$ cat config.mk
export PLATFORM = asap7
export DESIGN_NAME = lsu_mem_master
export DESIGN_NICKNAME = d
export VERILOG_FILES = /design/src/rtl/lsu_mem_master.sv
export SDC_FILE = /design/constraint.sdc
export NUM_CORES = 1
export LEC_CHECK = 0
export BUFFER_PORTS_ARGS = -buffer_cell BUFx2_ASAP7_75t_R
export CAP_MARGIN = 20
export CORE_MARGIN = 1
export CORE_UTILIZATION = 58
export CORNER = WC
export CTS_CLUSTER_DIAMETER = 5
export DETAILED_ROUTE_END_ITERATION = 7
export HOLD_SLACK_MARGIN = 2.0
export PLACE_DENSITY = 0.83
export SYNTH_ARGS = -nofsm -noshare
export SYNTH_HDL_FRONTEND = slang
export SYNTH_SLANG_ARGS = --single-unit
$ cat constraint.sdc
# times in ps, capacitances in fF
create_clock -name clk -period 510 [get_ports clk]
set_input_delay 25.5 -clock clk [delete_from_list [all_inputs] [get_ports clk]]
set_output_delay 25.5 -clock clk [all_outputs]
set_load 5 [all_outputs]
$ cat src/rtl/lsu_mem_master.sv
// Load/store initiator for a 32-bit byte-write-enable data RAM.
// Splits word-crossing accesses into two RAM cycles and extends load data.
module lsu_mem_master #(
   parameter int unsigned ADDR_W = 14
) (
   input  logic              clk,
   input  logic              rst,
   input  logic              req_valid,
   output logic              req_ready,
   input  logic              req_we,
   input  logic [2:0]        req_funct3,
   input  logic [ADDR_W-1:0] req_addr,
   input  logic [31:0]       req_wdata,
   output logic              resp_valid,
   output logic              resp_err,
   output logic [31:0]       resp_rdata,
   output logic [ADDR_W-1:0] mem_address,
   output logic [31:0]       mem_data_in,
   output logic              mem_we,
   output logic [3:0]        mem_byte_we,
   input  logic [31:0]       mem_data_out
);

   localparam logic [2:0] StIdle = 3'd0;
   localparam logic [2:0] StAcc0 = 3'd1;
   localparam logic [2:0] StAcc1 = 3'd2;
   localparam logic [2:0] StWait = 3'd3;
   localparam logic [2:0] StResp = 3'd4;

   function automatic logic [3:0] size_mask(input logic [1:0] sz);
      case (sz)
         2'b00:   size_mask = 4'b0001;
         2'b01:   size_mask = 4'b0011;
         2'b10:   size_mask = 4'b1111;
         default: size_mask = 4'b0000;
      endcase
   endfunction

   function automatic logic [2:0] size_bytes(input logic [1:0] sz);
      case (sz)
         2'b00:   size_bytes = 3'd1;
         2'b01:   size_bytes = 3'd2;
         default: size_bytes = 3'd4;
      endcase
   endfunction

   function automatic logic is_legal(input logic we, input logic [2:0] f3);
      case (f3)
         3'b000, 3'b001, 3'b010: is_legal = 1'b1;
         3'b100, 3'b101:         is_legal = ~we;
         default:                is_legal = 1'b0;
      endcase
   endfunction

   logic [2:0]        state_q;
   logic              we_q;
   logic [2:0]        funct3_q;
   logic [ADDR_W-1:0] addr_q;
   logic [31:0]       wdata_q;
   logic              err_q;
   logic [31:0]       part_a_q;
   logic [31:0]       result_q;
   logic [ADDR_W-1:0] mem_address_q;
   logic [31:0]       mem_data_in_q;
   logic              mem_we_q;
   logic [3:0]        mem_byte_we_q;

   logic [1:0]        off;
   logic              split;
   logic [2:0]        hi_bytes;
   logic [5:0]        hi_shift;
   logic [31:0]       lo_keep;
   logic [ADDR_W-3:0] word_inc;
   logic [31:0]       ext;

   assign off      = addr_q[1:0];
   assign split    = ({1'b0, off} + size_bytes(funct3_q[1:0])) > 3'd4;
   // Bytes of the access that fall in the first word; only meaningful when split.
   assign hi_bytes = 3'd4 - {1'b0, off};
   assign hi_shift = {hi_bytes, 3'b000};
   assign lo_keep  = 32'hFFFF_FFFF >> {off, 3'b000};
   assign word_inc = addr_q[ADDR_W-1:2] + {{(ADDR_W-3){1'b0}}, 1'b1};

   always_comb begin
      ext = result_q;
      case (funct3_q)
         3'b000:  ext = {{24{result_q[7]}}, result_q[7:0]};
         3'b001:  ext = {{16{result_q[15]}}, result_q[15:0]};
         3'b100:  ext = {24'h0, result_q[7:0]};
         3'b101:  ext = {16'h0, result_q[15:0]};
         default: ext = result_q;
      endcase
   end

   always_ff @(posedge clk) begin
      if (rst) begin
         state_q       <= StIdle;
         we_q          <= 1'b0;
         funct3_q      <= 3'b000;
         addr_q        <= '0;
         wdata_q       <= 32'h0;
         err_q         <= 1'b0;
         part_a_q      <= 32'h0;
         result_q      <= 32'h0;
         mem_address_q <= '0;
         mem_data_in_q <= 32'h0;
         mem_we_q      <= 1'b0;
         mem_byte_we_q <= 4'h0;
      end else begin
         mem_we_q      <= 1'b0;
         mem_byte_we_q <= 4'h0;
         case (state_q)
            StIdle: begin
               if (req_valid) begin
                  we_q     <= req_we;
                  funct3_q <= req_funct3;
                  addr_q   <= req_addr;
                  wdata_q  <= req_wdata;
                  result_q <= 32'h0;
                  if (!is_legal(req_we, req_funct3)) begin
                     err_q   <= 1'b1;
                     state_q <= StResp;
                  end else begin
                     err_q         <= 1'b0;
                     mem_address_q <= req_addr;
                     mem_byte_we_q <= size_mask(req_funct3[1:0]);
                     mem_data_in_q <= req_wdata;
                     mem_we_q      <= req_we;
                     state_q       <= StAcc0;
                  end
               end
            end
            StAcc0: begin
               if (split) begin
                  mem_address_q <= {word_inc, 2'b00};
                  mem_byte_we_q <= size_mask(funct3_q[1:0]) >> hi_bytes;
                  mem_data_in_q <= wdata_q >> hi_shift;
                  mem_we_q      <= we_q;
                  state_q       <= StAcc1;
               end else if (we_q) begin
                  state_q <= StResp;
               end else begin
                  state_q <= StWait;
               end
            end
            StAcc1: begin
               part_a_q <= mem_data_out;
               state_q  <= we_q ? StResp : StWait;
            end
            StWait: begin
               result_q <= split ? ((part_a_q & lo_keep) | (mem_data_out << hi_shift))
                                 : mem_data_out;
               state_q  <= StResp;
            end
            StResp:  state_q <= StIdle;
            default: state_q <= StIdle;
         endcase
      end
   end

   assign req_ready   = (state_q == StIdle);
   assign resp_valid  = (state_q == StResp);
   assign resp_err    = (state_q == StResp) & err_q;
   assign resp_rdata  = ((state_q == StResp) && !err_q && !we_q) ? ext : 32'h0;
   assign mem_address = mem_address_q;
   assign mem_data_in = mem_data_in_q;
   assign mem_we      = mem_we_q;
   assign mem_byte_we = mem_byte_we_q;

endmodule

======== Word-level counts from Yosys, hierarchy flattened ========
Cells that the tools add are included.
W data, S select, Z words.
operators by class
  add/subtract/negate cells ............... 3
  magnitude comparators ................... 1
  equality and inequality tests ........... 18
  shift-type cells ........................ 4
  muxes and demuxes ....................... 37
  bitwise gates (word level) .............. 4
  reductions and logical operators ........ 16
operators with widths
  cell                     count
  $mux W32                 6
  $pmux W32 S2             2
  $pmux W32 S4             1
  $mux W14                 3
  $and A32 B32 Y32         1
  $or A32 B32 Y32          1
  $shl A32 B6 Y32          1
  $shr A32 B5 Y32 const A  1
  $shr A32 B6 Y32          1
  $pmux W14 S2             1
  $mux W4                  6
  $pmux W4 S3              2
  $eq A3 B3 Y1 const B     5
  $add A12 B1 Y12 const B  1
  $mux W3                  4
  $pmux W3 S4              1
  $eq A3 B1 Y1 const B     3
  $eq A3 B2 Y1 const B     3
  $logic_not A3 Y1         3
  $pmux W4 S2              1
  $mux W1                  7
  $pmux W3 S2              1
  $eq A2 B1 Y1 const B     2
  $eq A2 B2 Y1 const B     2
  17 further kinds         24
word-level totals
  bits in registers ....................... 169
  bits of input ports ..................... 85
  output and inout port bits .............. 86
  word-level logic and storage cells ...... 95

======== Depth between registers and ports, before layout ========
Gate-level depths: netlist of the first run.
  word-level depth ........................ 10
  depth in mapped cells ................... 9
  depth with buffers taken out ............ 5

======== Worst setup path before layout of the first run ========
Ideal clock, no wire load.
  path kind ............................... register to register
  start ................................... reg funct3_q[1]
  end ..................................... reg mem_address_q[2], in the netlist mem_address[2]
  setup time .............................. 7.9 ps
  arrival ................................. 462.7 ps
  required time ........................... 502.1 ps
  slack ................................... 39.4 ps
  stages on the path, launching flop included .. 9
  buffers on the path ..................... 3
  clock period less this slack ............ 470.6 ps
  cell sequence ........................... DFFHQNx1 > BUFx4f > OA21x2 > OR5x1 > AO21x2 > BUFx6f > OR3x1 > OA211x2 > BUFx6f
between the ends
  cells in the longest elaborated chain, start to end .. 6
  elaborated cells between the ends (all ways) .. 7
  those cells by class .................... add/sub: 1; order compare: 1; eq/ne: 2; mux: 1; reduce/logical: 2
ends and longest elaborated chain
  item                                                     line  RTL
  start: declaration                                       57    logic [2:0] funct3_q;
  start signal: assignment                                 116   funct3_q <= req_funct3;
  $eq A2 B1 Y1 / $logic_not A2 Y1 (equally long branches)  40    case (sz)
  $pmux W3 S2 *                                            40
  $add A2 B3 Y3 *                                          77    assign split = ({1'b0, off} + size_bytes(funct3_q[1:0])) > 3'd4;
  $gt A3 B3 Y1 *                                           77
  $ne A2 B2 Y1 (no line) *                                 -
  $reduce_and A4 Y1 (no line) *                            -
  end signal: assignment                                   125   mem_address_q <= req_addr;
  end signal: assignment                                   135   mem_address_q <= {word_inc, 2'b00};
  end: declaration                                         63    logic [ADDR_W-1:0] mem_address_q;
Mark *: on every way between the ends. The rest lies on a longest branch, timed or not.
A chain may end at the register's enable or synchronous reset.

======== Worst setup path after layout of the first run ========
  start ................................... reg funct3_q[0]
  end ..................................... reg mem_address_q[6], in the netlist mem_address[6]
The elaborated chain is that of the path after synthesis.

==> results of run 1 <==
report_power, final:
group	leakage (µW)	total [µW]	switching, µW	internal (µW)
sequential	0.430	368	23.9	344
combinational	1.56	281	151	128
clock	0.103	266	124	142
per-layer routing:
metal | part of all wire (%) | GRT usage (%) | up-vias
M5 | 3.1 | 3.147 | 0
M1 | - | - | 4153
M2 | 32 | 28.65 | 5724
M4 | 13 | 3.515 | 134
M6 | 0 | 0 | 0
M7 | 0 | 0 | -
M3 | 51 | 26.81 | 906
logic make-up after synthesis:
family	Yosys count
XOR/XNOR	7
flip-flops	161
AO/OA/AOI/OAI	336
AND/OR/NAND/NOR	312
buffers and inverters	280
registers in the layout, summed over array words and instances, names as in the netlist:
name	count
mem_data_in	32
part_a_q	32
result_q	32
wdata_q	24
addr_q	14
mem_address	14
mem_byte_we	4
funct3_q	3
state_q	3
err_q	1
mem_we	1
we_q	1
synth_stat cells (3+ instances only):
cell,n
OR2x2,11
AOI211x1,14
NOR2x1,52
OA211x2,138
AO32x1,13
XOR2x2,4
OA21x2,71
AND4x1,8
BUFx2,178
NAND2x1,124
OR5x1,3
AOI21x1,10
OR4x1,5
AO221x1,4
BUFx6f,9
DFFHQNx1,161
AOI221x1,3
XNOR2x2,3
AND3x1,35
AND2x2,42
OAI21x1,5
OAI22x1,22
INVx1,90
AO21x1,54
OR3x1,31
through the flow:
stage / power [µW] / setup TNS, ps
after floorplan: 602.5 / 0
final: 914.2 / 0
after detailed placement: 627.2 / 0
after global routing: 935.6 / -0.7850
after CTS: 903.8 / 0
after global placement: 624.9 / 0
worst max-delay path by stage:
| stage | slack (ps) | cells past startpoint | endpoint |
|---|---|---|---|
| 2_1_floorplan | 39 | 8 | mem_address[2] |
| 3_3_place_gp | 42 | 5 | mem_data_in[29] |
| 3_5_place_dp | 35 | 5 | mem_data_in[17] |
| 4_1_cts | 0.3 | 4 | resp_rdata[8] |
| 5_1_grt | -0.8 | 6 | resp_rdata[22] |
| 6_report | 12 | 6 | mem_address[6] |
layout make-up:
type / instances / area, µm²
Sequential cell: 161 / 46.99
Timing Repair Buffer: 410 / 30.88
Multi-Input combinational cell: 656 / 67.58
Fill cell: 1027 / 65.20
Tap cell: 110 / 3.208
Clock buffer: 21 / 4.112
Clock inverter: 11 / 1.764
Inverter: 90 / 3.995
worst max-delay path: stages, from the launching register on:
cell      delay (ps)
DFFHQNx1          90
BUFx3             39
OA21x2            43
OR5x1             88
AO21x1           102
OR3x1             67
OA211x2           55
repair_timing:
action	4_1_cts	5_1_grt
gates cloned	0	2
setup endpoints to repair	32	33
endpoints found under the hold margin	140	20
hold buffers	176	20
resized for setup	12	10
setup buffers	2	3
pin swaps	0	0
==> out/qor.yml, run 1 <==
status: "finished, final reports clean"
async_flop_share_pct: 0
clk_path_buf_depth: 2
r2r_start: "funct3_q[0]"
ys_ff_latch: 161
initial_utilization_pct: 59.28
ys_seq_area_share_pct: 35.40
postRouteAntennaNets: 0
rr_worst_depth: 6
synth_comb_area_leader: "compound AO/OA/AOI/OAI gates"
hold_depth: 4
synth_compound_area_share_pct: 28.97
boundaryPins: 171
dpl_worst_slack_ps: 34.68
grt-ovfl-total: 0
gp_congestion: 0.5788
synth_area_leader_cell: "DFFHQNx1"
finalCriticalPeriod_ps: 498.2
cp_data_arrival_time_ps: 613
synthXorXnorAreaFrac_pct: 0.8464
clock_skew_ps: 9.922
post_drt_wl_per_cell_um: 2.228
track_usage_pct: 12.80
fin_hold_ws_ps: 6.087
rows: 55
htree_num_levels: 4
wl_m2_um: 1054
netlist.area_leader.share_pct: 35.40
crit_path_start_kind: "register"
grt_pass1_vias: 9823
drc: 0
slew_viol_final: 0
die_h_um: 17.12
worstMarginPinSlew_ps: 197.9
setup_slack_ps: 11.76
vias: 10920
cp_max_fo: 14
cts.sinks: 161
diodes: 0
cts_tree: "built"
viasPerCell: 7.483
cts-root-buf: "BUFx4"
placed_area_um2: 137.2
syn_nets: 1181
hpwl_um: 2025
final_common_cell: "BUFx2"
holdPathEnd: "mem_data_in[5]"
core-area_um2: 223.7
drive_above_1_share_pct: 53.60
syn_area_um2: 132.6
min_from: "req_wdata[5]"
required_ps: 625
r2r_setup_slack_ps: 12
clk_latency_ps: 127
placedCellCount: 1224
cts_buffers: 17
synthFlopType: "DFFHQNx1"
layout_common_cells: "BUFx2, DFFHQNx1, OA211x2"
hold_path_class: "in -> reg"
yosysUniqueCellTypes: 30
die_area_um2: 293.2
max_freq_mhz: 2007
hold_viol: 0
wl_m3_um: 1672
die_w_um: 17.12
endpoint_kind: "register"
dr.pass1.iters: 4
fin_crit_sh_pct: 97.69
wl_m4_um: 423
relSlewSlack_pct: 38.16
grt_max_degree: 80
cp-startpoint: "funct3_q[0]"
power_density_nw_per_um2: 5767
setup.worst_path.class: "reg -> reg"
final_util_pct: 70.86
synthTopCellsByArea: "DFFHQNx1, OA211x2, BUFx2"
ys_warn_count: 1
cap_violations: 0
synth_adder_area_share_pct: 0
drt-initial-drc-count: 264
instances_no_fill: 1459
synth-simple-area-share_pct: 20.83
routed_wirelength_um: 3251
grt_pass1_wl_um: 4946
syn_inst: 1096
io_buffers: 170
setup_viol: 0
ir_drop_mv: 3.100
stdcell_area_um2: 158.5
leakagePower_uw: 2.091
fin_nets: 1421
clk_pin_slew_ps: 25
syn_area_per_cell_um2: 0.1210
area_growth_syn_to_layout_pct: 19.52
rr_endpoint: "mem_address[6]"
Power figures use the tool's default switching activity.
==> inputs of run 2 (changes only) <==
--- a/config.mk
+++ b/config.mk
@@ -8,12 +8,12 @@
 export BUFFER_PORTS_ARGS = -buffer_cell BUFx2_ASAP7_75t_R
 export CAP_MARGIN = 20
 export CORE_MARGIN = 1
-export CORE_UTILIZATION = 58
+export CORE_UTILIZATION = 51
 export CORNER = WC
 export CTS_CLUSTER_DIAMETER = 5
 export DETAILED_ROUTE_END_ITERATION = 7
 export HOLD_SLACK_MARGIN = 2.0
-export PLACE_DENSITY = 0.83
+export PLACE_DENSITY = 0.75
 export SYNTH_ARGS = -nofsm -noshare
 export SYNTH_HDL_FRONTEND = slang
 export SYNTH_SLANG_ARGS = --single-unit
==> out/qor.yml, run 2 (synthesized netlist as in run 1, its figures left out) <==
hold_viol: 0
clk_path_buf_depth: 2
post_drt_wl_per_cell_um: 2.194
setup_viol: 0
grt-ovfl-total: 0
cts_buffers: 17
final_util_pct: 62.01
clk_latency_ps: 128
layout_common_cells: "BUFx2, DFFHQNx1, OA211x2"
die_h_um: 18.13
clk_pin_slew_ps: 25
endpoint_kind: "primary output"
grt_pass1_vias: 9663
wl_m3_um: 1590
viasPerCell: 7.273
power_density_nw_per_um2: 5891
slew_viol_final: 0
crit_path_start_kind: "register"
hpwl_um: 2052
die_area_um2: 328.6
highest_layer: "M5"
cts-root-buf: "BUFx4"
cp_max_fo: 12
rsz0062_at_grt: "yes"
r2r_setup_slack_ps: 28
postRouteAntennaNets: 0
drt-initial-drc-count: 251
routed_wirelength_um: 3210
track_usage_pct: 11.48
die_w_um: 18.13
core-area_um2: 256.3
relSlewSlack_pct: 11.76
area_growth_syn_to_layout_pct: 19.85
htree_num_levels: 4
status: "finished, final reports clean"
fin_nets: 1418
clock_skew_ps: 9.191
rows: 59
dr.pass1.iters: 4
cts.sinks: 161
max_freq_mhz: 1971
initial_utilization_pct: 51.74
required_ps: 485
wl_m4_um: 363
hold_depth: 5
placedCellCount: 1224
grt_pass1_wl_um: 4870
setup.worst_path.class: "reg -> out"
ir_drop_mv: 2.273
grt_max_degree: 66
io_buffers: 170
vias: 10640
placed_area_um2: 136.8
cts_tree: "built"
leakagePower_uw: 2.099
drive_above_1_share_pct: 53.23
hold_path_class: "in -> reg"
cap_violations: 0
wl_m2_um: 1155
cp_data_arrival_time_ps: 482
fill_cells: 1279
diodes: 0
fin_crit_sh_pct: 99.46
gp_congestion: 0.5716
worstMarginPinSlew_ps: 282.4
rr_worst_depth: 8
instances_no_fill: 1463
finalCriticalPeriod_ps: 507.3
stdcell_area_um2: 159.0
boundaryPins: 171
drc: 0
final_common_cell: "BUFx2"
## run 2: final timing paths
| check | from | end |
|---|---|---|
| worst max-delay path | state_q[0] | resp_rdata[10] |
| worst min-delay path | req_valid | state_q[0] |
| worst max register to register | state_q[1] | mem_data_in[17] |
| worst min register to register | mem_data_in[20] | mem_data_in[20] |
## run 2: routing by layer
metal  up-vias  track usage (%)
M7           -                0
M6           0                0
M5           0            2.829
M4         120            3.504
M3         723            23.47
M2        5652            26.20
M1        4146                -
## run 2: timing repair
item,in CTS,in global routing
gates cloned,0,2
setup buffers,1,0
gates resized for setup,12,10
hold buffers,185,20
setup endpoints to repair,32,55
endpoints found under the hold margin,142,20
## run 2: worst max-delay path, cell delays in order, from the launching register on
cell and delay (ps):
DFFHQNx1 82, BUFx3 42, NAND2x1 25, NOR2x1 30, AND3x2 58, BUFx6f 38
OA21x2 34, BUFx2 41
## run 2: through the flow
stage	setup WS, ps	hold slack [ps]	TNS, ps	power, µW
after floorplan	39.39	29.38	0	602.5
after global placement	31.71	64.30	0	624.2
after detailed placement	25.97	64.59	0	625.0
after CTS	0.3463	2.087	0	929.6
after global routing	-13.98	2.159	-325.7	959.8
final	2.739	3.862	0	936.5
## run 2: report_power, final
part,switching [µW],internal [µW],total [µW],leakage (µW)
clock,124,167,290,0.118
sequential,23.5,344,368,0.430
combinational,150,127,278,1.55
total,297,637,937,2.10
## run 2: area by class of cell
class                   count  area [µm²]  area share, %
well taps                 118       3.441          2.165
multi-input cells         656       67.45          42.43
clock inverters            10       1.618          1.018
repair buffers            407       30.68          19.30
inverters                  90       3.995          2.513
clock buffers              21       4.797          3.018
flip-flops and latches    161       46.99          29.56
==> inputs of run 3 (changes only) <==
--- a/config.mk
+++ b/config.mk
@@ -5,6 +5,7 @@
 export SDC_FILE = /design/constraint.sdc
 export NUM_CORES = 1
 export LEC_CHECK = 0
+export ABC_AREA = 0
 export BUFFER_PORTS_ARGS = -buffer_cell BUFx2_ASAP7_75t_R
 export CAP_MARGIN = 20
 export CORE_MARGIN = 1
@@ -14,6 +15,7 @@
 export DETAILED_ROUTE_END_ITERATION = 7
 export HOLD_SLACK_MARGIN = 2.0
 export PLACE_DENSITY = 0.75
+export SETUP_SLACK_MARGIN = 10.0
 export SYNTH_ARGS = -nofsm -noshare
 export SYNTH_HDL_FRONTEND = slang
 export SYNTH_SLANG_ARGS = --single-unit
==> out/qor.yml, run 3 (synthesized netlist as in run 1, its figures left out) <==
gp_congestion: 0.5716
fill_cells: 1273
final_common_cell: "BUFx2"
viasPerCell: 7.396
clk_path_buf_depth: 2
dr.pass1.iters: 4
die_area_um2: 328.6
p_int_uw: 638.4
cts-root-buf: "BUFx4"
routed_wirelength_um: 3234
fin_nets: 1424
cp_max_fo: 13
io_buffers: 170
dpl_worst_slack_ps: 25.97
rsz0062_at_grt: "no"
relSlewSlack_pct: 12.42
setup.worst_path.class: "reg -> reg"
p_seq_share_pct: 39.2
grt-ovfl-total: 0
hold_path_class: "in -> reg"
p_sw_uw: 298.0
grt_max_degree: 66
layout_common_cells: "BUFx2, DFFHQNx1, OA211x2"
fin_crit_sh_pct: 96.60
max_freq_mhz: 2030
diodes: 0
clkPwrFrac_pct: 30.9
setup_slack_ps: 17.34
fin_tns_setup_ps: 0
slew_viol_final: 0
htree_num_levels: 4
vias: 10860
stdcell_area_um2: 159.6
crit_path_start_kind: "register"
die_h_um: 18.13
cap_violations: 0
core-area_um2: 256.3
rows: 59
hold_viol: 0
power_frac_comb_pct: 29.9
endpoint_kind: "register"
grt_pass1_wl_um: 4919
placed_area_um2: 136.8
ir_drop_mv: 2.423
r2r_setup_slack_ps: 17
die_w_um: 18.13
clk_pin_slew_ps: 26
cts_tree: "built"
drt-initial-drc-count: 228
cts.sinks: 161
area_growth_syn_to_layout_pct: 20.33
status: "finished, final reports clean"
power_density_nw_per_um2: 5881
drive_above_1_share_pct: 53.66
required_ps: 626
setup_viol: 0
track_usage_pct: 11.60
switching_share_pct: 31.75
clock_skew_ps: 8.450
post_drt_wl_per_cell_um: 2.201
regArea_um2: 46.99
initial_utilization_pct: 51.74
leakagePower_uw: 2.106
finalCriticalPeriod_ps: 492.7
postRouteAntennaNets: 0
worstMarginPinSlew_ps: 280.3
drc: 0
multi_input_area_um2: 67.68
cts_buffers: 17
boundaryPins: 171
grt_pass1_vias: 9729
hpwl_um: 2052
clk_latency_ps: 127
cp_data_arrival_time_ps: 609
==> run 3: timing repair <==
item                       in CTS  in global routing
gates resized for setup        18                  9
setup buffers                   4                  4
hold endpoints to repair      142                 20
cloned                          2                  1
hold buffers                  184                 19
pin swaps                       0                  1
setup endpoints to repair      32                 46
==> run 3: final timing paths <==
check / startpoint / endpoint / cells past startpoint
setup / recovery: funct3_q[0] / mem_address[8] / 6
setup reg to reg: funct3_q[0] / mem_address[8] / 6
hold / removal: req_valid / state_q[0] / 5
hold reg to reg: mem_data_in[20] / mem_data_in[20] / 1
==> run 3: power by group through the flow <==
stage / sequential [µW] / clock [µW] / combinational (µW)
after floorplan: 372 / 0 / 230
after global placement: 377 / 0 / 247
after detailed placement: 377 / 0 / 248
after CTS: 367 / 291 / 273
after global routing: 369 / 300 / 292
final: 368 / 290 / 280
==> run 3: critical path: stages, from the launching register on <==
cell and delay (ps):
DFFHQNx1 89, BUFx2 42, OA21x2 43, OR5x1 88
AO21x1 97, OR3x1 66, OA211x2 56
==> run 3: through the flow <==
| step | utilization, % | power [µW] | hold slack (ps) | cells |
|---|---|---|---|---|
| 2_1_floorplan | - | 602.5 | 29.38 | 1096 |
| 5_1_grt | 62.26 | 961.0 | 2.159 | 1469 |
| 6_report | 62.26 | 938.5 | 4.539 | 1469 |
| 3_3_place_gp | 53.35 | 624.2 | 64.30 | 1224 |
| 4_1_cts | 61.45 | 931.1 | 2.087 | 1445 |
| 3_5_place_dp | 53.35 | 625.0 | 64.59 | 1224 |
==> run 3: layout make-up <==
class                      instances  area share, %
multi-input combinational        657          42.41
sequential                       161          29.44
timing repair buffer             412          19.47
clock buffer                      21          3.006
inverter                          90          2.503
tap                              118          2.156
clock inverter                    10          1.014
==> run 3: layer usage <==
| layer | GRT usage, % | routed length [µm] | part of all wire (%) |
|---|---|---|---|
| M7 | 0 | 0 | 0 |
| M6 | 0 | 0 | 0 |
| M5 | 2.667 | 102 | 3.2 |
| M4 | 3.504 | 359 | 11 |
| M3 | 23.93 | 1606 | 50 |
| M2 | 26.41 | 1164 | 36 |
